<file path="src/rtl/ring_decoder.sv">
// ring_decoder: converts a sampled one-hot ring vector into a binary index,
// checks one-hot validity and single-step left rotation, tracks lock status
// and keeps a saturating count of error cycles. All outputs are registered.
module ring_decoder #(
  parameter int WIDTH      = 32,
  parameter int IDX_W      = 5,
  parameter int LOCK_COUNT = 4,
  parameter int ERR_CNT_W  = 16
) (
  input  logic                 clk,
  input  logic                 reset,
  input  logic [WIDTH-1:0]     ring_in,
  input  logic                 ring_vld,
  input  logic                 err_clr,
  output logic [IDX_W-1:0]     idx,
  output logic                 idx_vld,
  output logic                 onehot_err,
  output logic                 seq_err,
  output logic                 locked,
  output logic [ERR_CNT_W-1:0] err_count
);

  localparam int RUN_W = $clog2(LOCK_COUNT + 1);
  localparam logic [ERR_CNT_W-1:0] ERR_MAX = '1;

  typedef enum logic [1:0] {
    SEARCH,
    TRACK,
    LOCKED
  } state_t;

  state_t               r_state;
  state_t               w_nextState;
  logic [RUN_W-1:0]     r_run;
  logic [RUN_W-1:0]     w_nextRun;
  logic [RUN_W-1:0]     w_runInc;
  logic                 r_locked;

  logic [IDX_W-1:0]     r_idx;
  logic                 r_idxVld;
  logic                 r_onehotErr;
  logic                 r_seqErr;
  logic                 r_havePrev;
  logic [ERR_CNT_W-1:0] r_errCount;

  logic [IDX_W-1:0]     w_pos;
  logic [IDX_W-1:0]     w_expIdx;
  logic                 w_isOneHot;
  logic                 w_good;
  logic                 w_ohErr;
  logic                 w_seqErr;
  logic                 w_anyErr;

  // A vector is one-hot when it is nonzero and clearing its lowest set bit leaves nothing.
  assign w_isOneHot = (ring_in != '0) && ((ring_in & (ring_in - WIDTH'(1))) == '0);
  assign w_good     = ring_vld & w_isOneHot;
  assign w_ohErr    = ring_vld & ~w_isOneHot;

  // The previous index is always held in r_idx; its successor wraps from WIDTH-1 to 0.
  assign w_expIdx   = (r_idx == IDX_W'(WIDTH - 1)) ? '0 : r_idx + IDX_W'(1);
  assign w_seqErr   = w_good & r_havePrev & (w_pos != w_expIdx);
  assign w_anyErr   = w_ohErr | w_seqErr;
  assign w_runInc   = r_run + RUN_W'(1);

  // Encode the set bit position; only meaningful when the sample is one-hot.
  always_comb begin
    w_pos = '0;
    for (int i = 0; i < WIDTH; i++) begin
      if (ring_in[i]) begin
        w_pos = IDX_W'(i);
      end
    end
  end

  // Lock FSM next-state: count in-sequence successors until LOCK_COUNT is reached.
  always_comb begin
    w_nextState = r_state;
    w_nextRun   = r_run;
    case (r_state)
      SEARCH: begin
        if (w_good) begin
          w_nextState = TRACK;
          w_nextRun   = '0;
        end
      end
      TRACK: begin
        if (!w_good) begin
          w_nextState = SEARCH;
          w_nextRun   = '0;
        end else if (w_seqErr) begin
          w_nextRun   = '0;
        end else begin
          w_nextRun = w_runInc;
          if (w_runInc == RUN_W'(LOCK_COUNT)) begin
            w_nextState = LOCKED;
          end
        end
      end
      LOCKED: begin
        if (!w_good) begin
          w_nextState = SEARCH;
          w_nextRun   = '0;
        end else if (w_seqErr) begin
          w_nextState = TRACK;
          w_nextRun   = '0;
        end
      end
      default: begin
        w_nextState = SEARCH;
        w_nextRun   = '0;
      end
    endcase
  end

  // Lock FSM state register; locked is registered from the next state so it aligns with idx.
  always_ff @(posedge clk) begin
    if (reset) begin
      r_state  <= SEARCH;
      r_run    <= '0;
      r_locked <= 1'b0;
    end else begin
      r_state  <= w_nextState;
      r_run    <= w_nextRun;
      r_locked <= (w_nextState == LOCKED);
    end
  end

  // Registered index, validity, error pulses and the saturating error counter.
  always_ff @(posedge clk) begin
    if (reset) begin
      r_idx       <= '0;
      r_idxVld    <= 1'b0;
      r_onehotErr <= 1'b0;
      r_seqErr    <= 1'b0;
      r_havePrev  <= 1'b0;
      r_errCount  <= '0;
    end else begin
      r_idxVld    <= w_good;
      r_onehotErr <= w_ohErr;
      r_seqErr    <= w_seqErr;
      r_havePrev  <= w_good;
      if (w_good) begin
        r_idx <= w_pos;
      end
      if (err_clr) begin
        r_errCount <= w_anyErr ? ERR_CNT_W'(1) : '0;
      end else if (w_anyErr && (r_errCount != ERR_MAX)) begin
        r_errCount <= r_errCount + ERR_CNT_W'(1);
      end
    end
  end

  assign idx        = r_idx;
  assign idx_vld    = r_idxVld;
  assign onehot_err = r_onehotErr;
  assign seq_err    = r_seqErr;
  assign locked     = r_locked;
  assign err_count  = r_errCount;

endmodule

</file>
<file path="config.mk">
export PLATFORM = ihp-sg13g2
export DESIGN_NAME = ring_decoder
export DESIGN_NICKNAME = d
export VERILOG_FILES = /design/src/rtl/ring_decoder.sv
export SDC_FILE = /design/constraint.sdc
export NUM_CORES = 1
export LEC_CHECK = 0
export BUFFER_PORTS_ARGS = -buffer_cell sg13g2_buf_2
export CAP_MARGIN = 30
export CORE_ASPECT_RATIO = 2
export CORE_MARGIN = 17
export CORE_UTILIZATION = 55
export CTS_CLUSTER_SIZE = 7
export DETAILED_ROUTE_END_ITERATION = 10
export MAX_ROUTING_LAYER = Metal4
export PLACE_DENSITY = 0.86
export REMOVE_ABC_BUFFERS = 1
export SETUP_SLACK_MARGIN = 0.4
export SYNTH_ARGS = -nofsm -noshare
export SYNTH_HDL_FRONTEND = slang
export SYNTH_SLANG_ARGS = --single-unit
export TNS_END_PERCENT = 5
</file>
<file path="constraint.sdc">
create_clock -name clk -period 5.2 [get_ports clk]
set_input_delay 1.04 -clock clk [delete_from_list [all_inputs] [get_ports clk]]
set_output_delay 1.04 -clock clk [all_outputs]
set_load 0.05 [all_outputs]
</file>
<file path="ihp-sg13g2_excerpts/config.mk">
# From ihp-sg13g2/config.mk (excerpt)
# A value set with ?= is a default, which the design's own settings replace.
export DONT_USE_CELLS += \
sg13g2_lgcp_1 \
sg13g2_sighold \
sg13g2_slgcp_1 \
sg13g2_dfrbp_2
export IO_PLACER_V ?= Metal2
export IO_PLACER_H ?= Metal3
export MIN_ROUTING_LAYER    ?= Metal2
export MAX_ROUTING_LAYER    ?= Metal5
</file>
<file path="ihp-sg13g2_excerpts/tech.lef">
# From ihp-sg13g2/lef/sg13g2_tech.lef (excerpt)
LAYER Metal1
  TYPE ROUTING ;
  DIRECTION HORIZONTAL ;
  PITCH 0.42 ;
  WIDTH 0.16 ;
END Metal1
LAYER Metal2
  TYPE ROUTING ;
  DIRECTION VERTICAL ;
  PITCH 0.48 ;
  WIDTH 0.20 ;
END Metal2
LAYER Metal3
  TYPE ROUTING ;
  DIRECTION HORIZONTAL ;
  PITCH 0.42 ;
  WIDTH 0.20 ;
END Metal3
LAYER Metal4
  TYPE ROUTING ;
  DIRECTION VERTICAL ;
  PITCH 0.48 ;
  WIDTH 0.20 ;
END Metal4
LAYER Metal5
  TYPE ROUTING ;
  DIRECTION HORIZONTAL ;
  PITCH 0.42 ;
  WIDTH 0.20 ;
END Metal5
# From ihp-sg13g2/lef/sg13g2_stdcell.lef (excerpt)
SITE CoreSite
  CLASS CORE ;
  SIZE 0.48 BY 3.78 ;
END CoreSite
</file>
<file path="ihp-sg13g2_excerpts/setRC.tcl">
# From ihp-sg13g2/setRC.tcl (excerpt)
# kohm/um and pF/um, for estimates until the routed wires are extracted.
set_layer_rc -layer Metal2 -resistance 2.53519E-03 -capacitance 1.69121E-04
set_layer_rc -layer Metal3 -resistance 1.54329E-03 -capacitance 1.82832E-04
set_layer_rc -layer Metal4 -resistance 6.31424E-04 -capacitance 1.66454E-04
set_layer_rc -layer Metal5 -resistance 6.84051E-04 -capacitance 8.57431E-05
set_wire_rc -signal -resistance 2.07259E-03 -capacitance 1.73072E-04
set_wire_rc -clock -resistance 2.48603E-03 -capacitance 1.44812E-04
</file>
<file path="ihp-sg13g2_excerpts/cells.lib">
/* Parts of the Liberty data used for synthesis and timing (excerpt, values as in the source).
   Cells: for some kinds of gate, the type with the most instances after synthesis (run 1). It also
   covers part of the worst setup path after layout (run 1). Some of that path's arcs have their
   delay table, with only the index points near the path's slews and loads. Where several tables fit
   an arc's edges, the slowest sets its delay; tables that set no delay on this path are left out.
   Further tables are examples, with their first few index points only. Everything else is left out.
   */
/* ihp-sg13g2/lib/sg13g2_stdcell_typ_1p20V_25C.lib */
library (sg13g2_stdcell_typ_1p20V_25C) {
  delay_model : table_lookup;
  capacitive_load_unit (1,pf);
  leakage_power_unit : "1pW";
  time_unit : "1ns";
  voltage_unit : "1V";
  input_threshold_pct_fall : 50;
  input_threshold_pct_rise : 50;
  nom_temperature : 25;
  nom_voltage : 1.2;
  output_threshold_pct_fall : 50;
  output_threshold_pct_rise : 50;
  slew_lower_threshold_pct_fall : 20;
  slew_lower_threshold_pct_rise : 20;
  slew_upper_threshold_pct_fall : 80;
  slew_upper_threshold_pct_rise : 80;
  operating_conditions (sg13g2_stdcell_typ_1p20V_25C) {
    process : 1;
    temperature : 25;
    voltage : 1.2;
  }
  power_lut_template (POWER_7x7ds1) {
    variable_1 : input_transition_time;
    variable_2 : total_output_net_capacitance;
  }
  lu_table_template (TIMING_DELAY_7x7ds1) {
    variable_1 : input_net_transition;
    variable_2 : total_output_net_capacitance;
  }
  power_lut_template (passive_POWER_7x1ds1) {
    variable_1 : input_transition_time;
  }
  cell (sg13g2_a21oi_1) {
    area : 9.072;
    cell_leakage_power : 114.477;
    pin (Y) {
      direction : "output";
      function : "!((A1*A2)+B1)";
    }
    pin (A1) {
      direction : "input";
      capacitance : 0.00301392;
    }
    pin (A2) {
      direction : "input";
      capacitance : 0.00304949;
    }
    pin (B1) {
      direction : "input";
      capacitance : 0.00287829;
    }
  }
  cell (sg13g2_buf_1) {
    area : 7.2576;
    pin (X) {
      direction : "output";
      function : "A";
      timing () {
        related_pin : "A";
        timing_sense : positive_unate;
        timing_type : combinational;
        cell_rise (TIMING_DELAY_7x7ds1) {
          index_1 ("0.3294, 0.6408");
          index_2 ("0.039, 0.0648, 0.108");
          values ( \
            "0.246186, 0.317797, 0.437829", \
            "0.292117, 0.363637, 0.483223" \
          );
        }
      }
    }
    pin (A) {
      direction : "input";
      capacitance : 0.00226339;
    }
  }
  cell (sg13g2_dfrbpq_1) {
    area : 48.9888;
    cell_leakage_power : 510.516;
    pin (Q) {
      direction : "output";
      function : "IQ";
    }
    pin (CLK) {
      direction : "input";
      capacitance : 0.00276968;
      internal_power () {
        rise_power (passive_POWER_7x1ds1) {
          index_1 ("0.0186, 0.0966, 0.174");
          values ( \
            "0.0110468, 0.0106605, 0.0106869" \
          );
        }
      }
    }
    pin (D) {
      direction : "input";
      capacitance : 0.00141962;
    }
    pin (RESET_B) {
      direction : "input";
      capacitance : 0.00508666;
    }
    ff (IQ,IQN) {
      clear : "RESET_B'";
      clocked_on : "CLK";
      next_state : "D";
    }
  }
  cell (sg13g2_mux2_2) {
    area : 19.9584;
    pin (X) {
      direction : "output";
      function : "(!S*A0)+(S*A1)";
      timing () {
        related_pin : "S";
        timing_sense : negative_unate;
        timing_type : combinational;
        when : "(A0 * !A1)";
        cell_fall (TIMING_DELAY_7x7ds1) {
          index_1 ("0.0966, 0.174, 0.3294");
          index_2 ("0.001, 0.0468, 0.078");
          values ( \
            "0.193317, 0.272163, 0.310003", \
            "0.214624, 0.293276, 0.331283", \
            "0.245266, 0.323874, 0.36169" \
          );
        }
      }
    }
    pin (A0) {
      direction : "input";
      capacitance : 0.00277208;
    }
    pin (A1) {
      direction : "input";
      capacitance : 0.00287527;
    }
    pin (S) {
      direction : "input";
      capacitance : 0.00504218;
    }
  }
  cell (sg13g2_nor2_1) {
    area : 7.2576;
    cell_leakage_power : 82.9235;
    pin (Y) {
      direction : "output";
      function : "!(A+B)";
      internal_power () {
        related_pin : "B";
        rise_power (POWER_7x7ds1) {
          index_1 ("0.0186, 0.0966");
          index_2 ("0.001, 0.0234");
          values ( \
            "0.00214703, 0.00254861", \
            "0.00206685, 0.00230515" \
          );
        }
      }
    }
    pin (A) {
      direction : "input";
      capacitance : 0.00304068;
    }
    pin (B) {
      direction : "input";
      capacitance : 0.00291906;
    }
  }
  cell (sg13g2_nor4_2) {
    area : 21.7728;
    pin (Y) {
      direction : "output";
      function : "!(A+B+C+D)";
      timing () {
        related_pin : "A";
        timing_sense : negative_unate;
        timing_type : combinational;
        cell_rise (TIMING_DELAY_7x7ds1) {
          index_1 ("0.0186, 0.0966, 0.174");
          index_2 ("0.001, 0.0468");
          values ( \
            "0.111204, 0.386114", \
            "0.13666, 0.41212", \
            "0.153314, 0.431654" \
          );
        }
      }
    }
    pin (A) {
      direction : "input";
      capacitance : 0.00575888;
    }
    pin (B) {
      direction : "input";
      capacitance : 0.00571716;
    }
    pin (C) {
      direction : "input";
      capacitance : 0.00567206;
    }
    pin (D) {
      direction : "input";
      capacitance : 0.00553397;
    }
  }
  cell (sg13g2_o21ai_1) {
    area : 9.072;
    cell_leakage_power : 126.64;
    pin (Y) {
      direction : "output";
      function : "!((A1+A2)*B1)";
    }
    pin (A1) {
      direction : "input";
      capacitance : 0.00337155;
    }
    pin (A2) {
      direction : "input";
      capacitance : 0.0033406;
    }
    pin (B1) {
      direction : "input";
      capacitance : 0.00320963;
    }
  }
  cell (sg13g2_xnor2_1) {
    area : 14.5152;
    pin (Y) {
      direction : "output";
      function : "!(A^B)";
      timing () {
        related_pin : "B";
        timing_sense : positive_unate;
        timing_type : combinational;
        when : "A";
        cell_fall (TIMING_DELAY_7x7ds1) {
          index_1 ("0.0186, 0.0966");
          index_2 ("0.001, 0.0234, 0.039");
          values ( \
            "0.0719399, 0.16319, 0.226812", \
            "0.103958, 0.197621, 0.261463" \
          );
        }
      }
    }
    pin (A) {
      direction : "input";
      capacitance : 0.00562179;
    }
    pin (B) {
      direction : "input";
      capacitance : 0.00508831;
    }
  }
}
</file>
-- After elaboration in Yosys (flattened, before gate mapping)
Index checks and enable logic that the tools add are counted.
- $add $sub $neg: 4
- eq/ne operators: 9
- mux-type cells: 48
- bitwise operators: 7
- reduce and logical (&&, ||, !) cells: 7
- operator list (operator ; number):
    $mux W5 ; 31
    $and A32 B32 Y32 ; 1
    $logic_not A32 Y1 ; 1
    $mux W16 ; 2
    $reduce_bool A32 Y1 ; 1
    $sub A32 B1 Y32 const B ; 1
    $add A16 B1 Y16 const B ; 1
    $ne A16 B16 Y1 const B ; 1
    $mux W3 ; 5
    $mux W2 ; 6
    $pmux W3 S3 ; 1
    $pmux W2 S3 ; 1
    $add A5 B1 Y5 const B ; 1
    $eq A5 B5 Y1 const B ; 1
    $ne A5 B5 Y1 ; 1
    $and A1 B1 Y1 ; 4
    $eq A2 B2 Y1 const B ; 2
    $add A3 B1 Y3 const B ; 1
    $eq A3 B3 Y1 const B ; 1
    $ne A3 B3 Y1 const B ; 1
    $eq A2 B1 Y1 const B ; 1
    $logic_and A1 B1 Y1 ; 2
    $logic_not A2 Y1 ; 1
    $mux W1 ; 2
    other kinds (5) ; 5
- flip-flop bits (word level): 30
- input port bits: 36
- output and inout bits: 25
- word-level logic and storage cells: 83

-- Longest topological paths before layout
Gate-level depths: netlist (run 1).
- word-level depth: 37
- depth in mapped cells: 13

-- Least setup slack after synthesis (run 1)
Ideal clock, no wire load.
- kind: input to register
- from: in ring_in[16]
- to: reg r_errCount[11] (netlist: err_count[11])
- arrival time: 2652 ps
- setup slack: 2425 ps
- cell stages on the path: 13
- cell sequence: buf_4 -> or4_1 -> or2_1 -> buf_4 -> nor3_2 -> mux2_2 -> nor4_2 -> nand3_1 -> o21ai_1 -> buf_8 -> nor3_2 -> xnor2_1 -> nor2_1
- longest elaborated chain between the ends: 21
- ends and longest elaborated chain (item ; line ; RTL):
    from (decl) ; 12 ; input logic [WIDTH-1:0] ring_in,
    $mux W5 (16 in series) ; 69 ; if (ring_in[i]) begin
    $ne A5 B5 Y1 ; 61 ; assign w_seqErr = w_good & r_havePrev & (w_pos != w_expIdx);
    $and A1 B1 Y1 ; 61 ;
    $or A1 B1 Y1 * ; 62 ; assign w_anyErr = w_ohErr | w_seqErr;
    $logic_and A1 B1 Y1 * ; 147 ; end else if (w_anyErr && (r_errCount != ERR_MAX)) begin
    $reduce_bool A2 Y1 (no line) * ; -- ;
    to (signal assigned) ; 146 ; r_errCount <= w_anyErr ? ERR_CNT_W'(1) : '0;
    to (signal assigned) ; 148 ; r_errCount <= r_errCount + ERR_CNT_W'(1);
    to (decl) ; 44 ; logic [ERR_CNT_W-1:0] r_errCount;
Mark *: on every way between the ends. The rest lies on a longest branch, timed or not.
A chain may end at the register's enable or synchronous reset.

-- Final worst setup path (run 1)
- from: in ring_in[5]
- to: reg r_errCount[9] (netlist: err_count[9])
- longest elaborated chain between the ends: 32
- ends and longest elaborated chain (item ; line):
    $mux W5 (27 in series) ; 69
    $ne A5 B5 Y1 ; 61
    $and A1 B1 Y1 ; 61
    $or A1 B1 Y1 * ; 62
    $logic_and A1 B1 Y1 * ; 147
    $reduce_bool A2 Y1 (no line) * ; --
Marks and branches as above.

-- Use of the excerpt's cells after synthesis (run 1)
- cells by type (cell type ; number ; area of all instances (um2)):
    nor2_1 ; 45 ; 326.6
    dfrbpq_1 ; 29 ; 1420.7
    a21oi_1 ; 26 ; 235.9
    o21ai_1 ; 23 ; 208.7
    xnor2_1 ; 18 ; 261.3
    nor4_2 ; 5 ; 108.9
    buf_1 ; 5 ; 36.3
    mux2_2 ; 1 ; 20.0
    other types (26) ; 166 ; 1703.5
    all cells ; 318 ; 4321.7

-- Slew, load and delay along the final worst setup path (run 1)
With extracted wires. A load is pins plus wire; the timer also models wire resistance, so a delay can differ from the table's value at that load.
- kind: input to register
- input arrival: 1.0400 ns
- arc by arc (cell type ; timing arc ; edges ; input wire delay (ns) ; input transition (ns) ; fanout ; load capacitance (pF) ; arc delay (ns) ; output arrival (ns)):
    buf_2 ; A -> X ; fall -> fall ; 0.0001 ; 0.0001 ; 6 ; 0.0236 ; 0.0825 ; 1.1226
    nor4_2 ; A -> Y ; fall -> rise ; 0.0002 ; 0.0473 ; 5 ; 0.0203 ; 0.2364 ; 1.3592
    nand4_1 ; C -> Y ; rise -> fall ; 0.0003 ; 0.2221 ; 8 ; 0.0343 ; 0.4144 ; 1.7738
    nor3_2 ; A -> Y ; fall -> rise ; 0.0004 ; 0.3994 ; 2 ; 0.0099 ; 0.1808 ; 1.9550
    mux2_2 ; S -> X ; rise -> fall ; 0.0001 ; 0.1247 ; 1 ; 0.0074 ; 0.2121 ; 2.1672
    nor4_2 ; D -> Y ; fall -> rise ; 0.0001 ; 0.0431 ; 2 ; 0.0075 ; 0.1095 ; 2.2768
    nand3_1 ; B -> Y ; rise -> fall ; 0.0000 ; 0.1291 ; 3 ; 0.0147 ; 0.1783 ; 2.4551
    o21ai_1 ; A2 -> Y ; fall -> rise ; 0.0002 ; 0.1492 ; 7 ; 0.0442 ; 0.4190 ; 2.8743
    buf_1 ; A -> X ; rise -> rise ; 0.0006 ; 0.4546 ; 8 ; 0.0488 ; 0.2913 ; 3.1663
    nor4_1 ; D -> Y ; rise -> fall ; 0.0009 ; 0.2048 ; 1 ; 0.0078 ; 0.0988 ; 3.2659
    xnor2_1 ; B -> Y ; fall -> fall ; 0.0001 ; 0.0706 ; 1 ; 0.0039 ; 0.1053 ; 3.3713
    nor2_1 ; B -> Y ; fall -> rise ; 0.0000 ; 0.0528 ; 1 ; 0.0030 ; 0.0577 ; 3.4290
- arrival time: 3.4290 ns
- required time: 5.2877 ns
- setup slack: 1.8587 ns

==> results.yml, run 1 <==
outcome:
  run_status: "finished, final reports clean"
detailed_routing:
  drt.antenna.violating_nets: 0
  route.vias.total: 2533
  metal3_wirelength_um: 3380
  routed_metal2_length_um: 5200
  routedWlPerCell_um: 22.7
  drt-total-wl_um: 9420
  number_of_violations_reported_at_the_end_of_detailed_routing_iteration_0: 104
  number_of_detailed_routing_iterations_run_before_antenna_repair: 5
  drcViolationCount: 0
  wl_metal4_um: 836
  vias_per_cell: 6.10
clock_network:
  clkLatencyLatePin_ns: 0.21
  cts-root-buf: "buf_4"
  cts-resized-gates: 0
  cts_htree_levels: 3
  cts_buffers: 9
  cts_setup_buffers: 0
  clkTransAtPathRegs_ns: 0.04
  cts_tree: "built"
  clk_path_buf_depth: 2
  cts.sink_count: 29
  holdBufCountCts: 0
floorplan:
  width_of_the_die_um: 96.7
  coreArea_um2: 7550
  tapcell.inserted: 0
  initial_utilization: 0.573
  die_height_um: 159
  area_of_the_die_um2: 15400
  placement_rows: 32
  boundaryPins: 61
worst_setup_path:
  critical-path-top-cell-by-count: "nor4_2"
  timing_worst_setup_path_type: "in -> reg"
  crit_required_ns: 5.29
  path_max_fanout: 8
  timing.critical_path.from_type: "input port"
  setup.worst_path.end_class: "flop"
  timing.critical_path.slowest_stage_cell: "o21ai_1"
  arrival_ns: 3.43
  crit_chain: "buf_2 -> nor4_2 -> nand4_1 -> nor3_2 -> mux2_2 -> nor4_2 -> nand3_1 -> o21ai_1 -> buf_1 -> nor4_1 -> xnor2_1 -> nor2_1"
  slowest_delay_ns: 0.42
  r2r.worst_path.cells: 11
sta:
  finalHoldViolCount: 0
  setup_viol: 0
  tns_ns: 0
  fanout_violations: 0
  layout_worst_path_cycle_share: 0.643
  fin_skew_ns: 0.00509
  final_min_period_ns: 3.34
  rsz_0062_raised_after_global_routing: "false"
  slew_headroom: 0.819
  slew_viol_final: 0
  whs_ns: 0.308
  timing.fmax_mhz: 299
  worst-slew-pin-transition_ns: 0.455
power:
  ir_worst_vdd_v: 0.000643
  leakagePower_nw: 165
  power-per-cell-area_nw_per_um2: 91.2
placement:
  dp.cells: 403
  dpl.hpwl_um: 7840
  routabilityCongestion: 0.682
  io_buffer_count: 60
global_route:
  grt_first_pass_wirelength_um: 15400
  via_count_of_the_first_global_routing_pass: 2456
  antenna_found_initial: 0
  grt_util_all_layers: 0.124
  grt_max_degree: 9
  grt.overflow.total: 0
yosys:
  synth_largest_type_area_fraction: 0.329
  netlist-cell-type-count: 34
  syn-cell-area_um2: 4320
  ys.flop_type: "dfrbpq_1"
  ys_warn_count: 1
  yosys.area.top_type: "dfrbpq_1"
  synth.ff_latch_count: 29
  biggest_area_contributors_in_the_synthesized_netlist: "dfrbpq_1 (33%), nor2_1 (7.6%), xnor2_1 (6.0%)"
  synth.yosys.seq_area_share: 0.329
  postSynthAreaPerCell_um2: 13.6
  syn_inst: 318
finish:
  proportion_of_layout_cells_with_a_drive_suffix_above_1: 0.214
  number_of_filler_instances_in_the_final_layout: 420
  num_antenna_cells: 0
  areaGrowthSynthToFinish_pct: 18.9
  post_layout_nonfiller_instances: 415
  num-nets-final: 450
hold_path:
  min_delay_path_depth: 2
  worst_hold_path_type: "reg -> reg"
flow_run:
  drv.max_cap_violation_count: 0
-- registers in the layout, summed over array words and instances (netlist names) --
name	cells
r_havePrev	1
r_state	1
seq_err	1
idx	5
locked	1
r_run	3
onehot_err	1
err_count	16
-- layout make-up --
class | count | area, µm² | share of cell area
Clock inverter | 3 | 16.3 | 0.00318
Inverter | 21 | 114 | 0.0222
Multi-Input combinational cell | 257 | 2650 | 0.516
Tie cell | 29 | 210 | 0.0409
Clock buffer | 9 | 131 | 0.0254
Sequential cell | 29 | 1420 | 0.276
Timing Repair Buffer | 67 | 595 | 0.116
-- placed cells by master (no fill, tap or decap), drive strengths merged, types with 6 or more instances in the layout --
cell type	instances
dfrbpq	29
nand2b	10
inv	24
a21oi	27
nor3	23
nor2b	9
or2	7
buf	76
nor4	24
tiehi	29
nand2	21
nand3	8
xnor2	18
nor2	46
nand4	7
o21ai	23
or4	6
-- power by group --
group          switching [mW]  internal (mW)  total (mW)
Sequential           0.000843          0.303       0.304
Combinational          0.0312         0.0174      0.0487
Clock                  0.0516         0.0648       0.116
Total                  0.0837          0.385       0.469
-- logic make-up after synthesis --
logic type             share of synthesized area
AND/OR/NAND/NOR                            0.401
AO/OA/AOI/OAI                              0.135
buffers and inverters                     0.0558
flip-flops                                 0.329
XOR/XNOR                                  0.0605
multiplexers                              0.0172
other                                    0.00168
-- through the flow --
stage                     total power, mW  setup slack, ns   util  instance area, µm²
after global placement              0.354             1.81  0.662                4990
after global routing                0.486             1.66  0.681                5140
after detailed placement            0.354             1.69  0.662                4990
after CTS                           0.471             1.89  0.681                5140
after floorplan                     0.329             1.99      -                4400
final                               0.469             1.86  0.681                5140
-- layer usage --
metal,GRT usage,part of all wire,vias up
Metal1,-,-,1313
Metal4,0.0152,0.089,0
Metal2,0.254,0.55,1109
Metal3,0.107,0.36,111
Metal5,-,0,-
-- cells in the mapped netlist, types with 6 or more instances --
| master | instances |
|---|---|
| or4_1 | 6 |
| nand3_1 | 8 |
| a21oi_1 | 26 |
| o21ai_1 | 23 |
| or2_1 | 7 |
| nor4_1 | 19 |
| nand4_1 | 7 |
| nor3_1 | 12 |
| dfrbpq_1 | 29 |
| inv_1 | 21 |
| nand2b_1 | 10 |
| xnor2_1 | 18 |
| nor2b_1 | 9 |
| nor2_1 | 45 |
| nor3_2 | 11 |
| nand2_1 | 20 |
-- critical path: cells and delay by family --
| kind | cells | cell delay (ns) |
|---|---|---|
| AO/OA/AOI/OAI | 1 | 0.42 |
| XOR/XNOR | 1 | 0.11 |
| buffers and inverters | 2 | 0.37 |
| multiplexers | 1 | 0.21 |
| AND/OR/NAND/NOR | 7 | 1.28 |
-- final timing paths --
kind	from	to	slack, ns
worst max-delay path	ring_in[5]	err_count[9]	1.86
worst min-delay path	err_count[14]	err_count[14]	0.31
worst max register to register	err_count[2]	err_count[9]	3.05
worst min register to register	err_count[14]	err_count[14]	0.31
Power figures use the tool's default switching activity.
==> run 2, diff against run 1 <==
- clock period: 5.2 -> 3.4 ns (I/O delays scaled with it)
==> run 2 against run 1 <==
Against the previous run:
- first-iteration DRC count increased by 91%
- flip-flop and latch count did not move
- total power grew 54%
- critical path type unchanged
- setup slack lost 1.3 ns
- sequential share of layout area shrank 0.12 points
==> results.yml, run 2 (same netlist as run 1, synthesis figures left out) <==
floorplan:
  boundaryPins: 61
  die_height_um: 159
  area_of_the_die_um2: 15400
  placement_rows: 32
  coreArea_um2: 7550
  initial_utilization: 0.573
  tapcell.inserted: 0
  width_of_the_die_um: 96.7
hold_path:
  worst_hold_path_type: "reg -> reg"
clock_network:
  clkLatencyLatePin_ns: 0.21
  cts-resized-gates: 0
  cts_setup_buffers: 0
  cts_htree_levels: 3
  cts_tree: "built"
  cts_buffers: 9
  holdBufCountCts: 0
  clkTransAtPathRegs_ns: 0.04
  cts.sink_count: 29
  cts-root-buf: "buf_4"
  clk_path_buf_depth: 2
worst_setup_path:
  timing_worst_setup_path_type: "in -> reg"
  slowest_delay_ns: 0.36
  setup.worst_path.end_class: "flop"
  crit_required_ns: 3.48
  timing.critical_path.from_type: "input port"
  path_max_fanout: 8
  timing.critical_path.slowest_stage_cell: "nand4_1"
  arrival_ns: 2.90
  crit_chain: "buf_2 -> nor4_2 -> nand4_1 -> nor3_2 -> mux2_2 -> nor4_2 -> nand3_1 -> nor3_2 -> buf_1 -> nor4_1 -> xnor2_1 -> nor2_1"
finish:
  final_cell_mix: "buf_2 (60), nor2_1 (45), dfrbpq_1 (29), tiehi (29), a21oi_1 (26)"
  proportion_of_layout_cells_with_a_drive_suffix_above_1: 0.213
  largest_reg_flops: 16
  num-nets-final: 453
  mostFrequentLayoutCell: "buf_2"
  areaGrowthSynthToFinish_pct: 19.4
  post_layout_nonfiller_instances: 418
  final_core_utilization: 0.684
  num_antenna_cells: 0
global_route:
  antenna_found_initial: 0
  via_count_of_the_first_global_routing_pass: 2355
  grt_util_all_layers: 0.125
  grt.overflow.total: 0
  grt_max_degree: 9
  grt_first_pass_wirelength_um: 15300
detailed_routing:
  route.vias.total: 2580
  drcViolationCount: 0
  metal3_wirelength_um: 3340
  routedWlPerCell_um: 22.9
  drt.antenna.violating_nets: 0
  maxUsedRoutingLayer: "Metal4"
  vias_per_cell: 6.17
  number_of_detailed_routing_iterations_run_before_antenna_repair: 4
  routed_metal2_length_um: 5330
  wl_metal4_um: 891
  drt-total-wl_um: 9560
  number_of_violations_reported_at_the_end_of_detailed_routing_iteration_0: 199
sta:
  timing.fmax_mhz: 355
  fin_skew_ns: 0.00586
  layout_worst_path_cycle_share: 0.827
  setup_viol: 0
  fanout_violations: 0
  rsz_0062_raised_after_global_routing: "false"
  slew_viol_final: 0
  tns_ns: 0
  worst-slew-pin-transition_ns: 0.350
  finalHoldViolCount: 0
  final_min_period_ns: 2.81
  slew_headroom: 0.861
power:
  power-per-cell-area_nw_per_um2: 140
  ir_worst_vdd_v: 0.00103
  leakagePower_nw: 165
placement:
  dpl.hpwl_um: 7950
  routabilityCongestion: 0.690
  io_buffer_count: 60
  dp.cells: 406
outcome:
  run_status: "finished, final reports clean"
flow_run:
  drv.max_cap_violation_count: 0
[run 2: critical path: cells and delay by family]
kind | cells | cell delay, ns
xor gates and xnor gates | 1 | 0.11
muxes | 1 | 0.21
and+or+nand+nor | 8 | 1.55
buffers and inverters | 2 | 0.34
[run 2: worst paths after layout]
| path | start | end | slack [ns] | depth (start not counted) |
|---|---|---|---|---|
| hold / removal | err_count[14] | err_count[14] | 0.30 | 2 |
| hold reg to reg | err_count[14] | err_count[14] | 0.30 | 2 |
| setup / recovery | ring_in[5] | err_count[6] | 0.59 | 12 |
| setup reg to reg | err_count[2] | err_count[6] | 1.45 | 11 |
[run 2: layer usage]
layer   GRT usage  vias to the layer above
Metal1          -                     1321
Metal3      0.105                      134
Metal4    0.00871                        0
Metal5          -                        -
Metal2      0.268                     1125
[run 2: metrics by stage]
stage | setup WS (ns) | total power, mW | area [µm²] | hold WS [ns]
floorplan | 0.547 | 0.503 | 4400 | 0.336
global placement | 0.524 | 0.541 | 5020 | 0.295
detailed placement | 0.404 | 0.542 | 5020 | 0.296
CTS | 0.630 | 0.724 | 5160 | 0.306
global route | 0.429 | 0.753 | 5160 | 0.324
finish | 0.587 | 0.722 | 5160 | 0.302
[run 2: power breakdown]
part / switching (mW) / internal (mW)
Clock: 0.0838 / 0.0993
Sequential: 0.00141 / 0.463
Combinational: 0.0475 / 0.0270
Total: 0.133 / 0.589
[run 2: area by class of cell]
cell class              count  area, µm²
inverters                  21        114
clock buffers               9        131
tie cells                  29        210
repair buffers             70        617
clock inverters             3       16.3
multi-input cells         257       2650
flip-flops and latches     29       1420
fillers                   409       2390
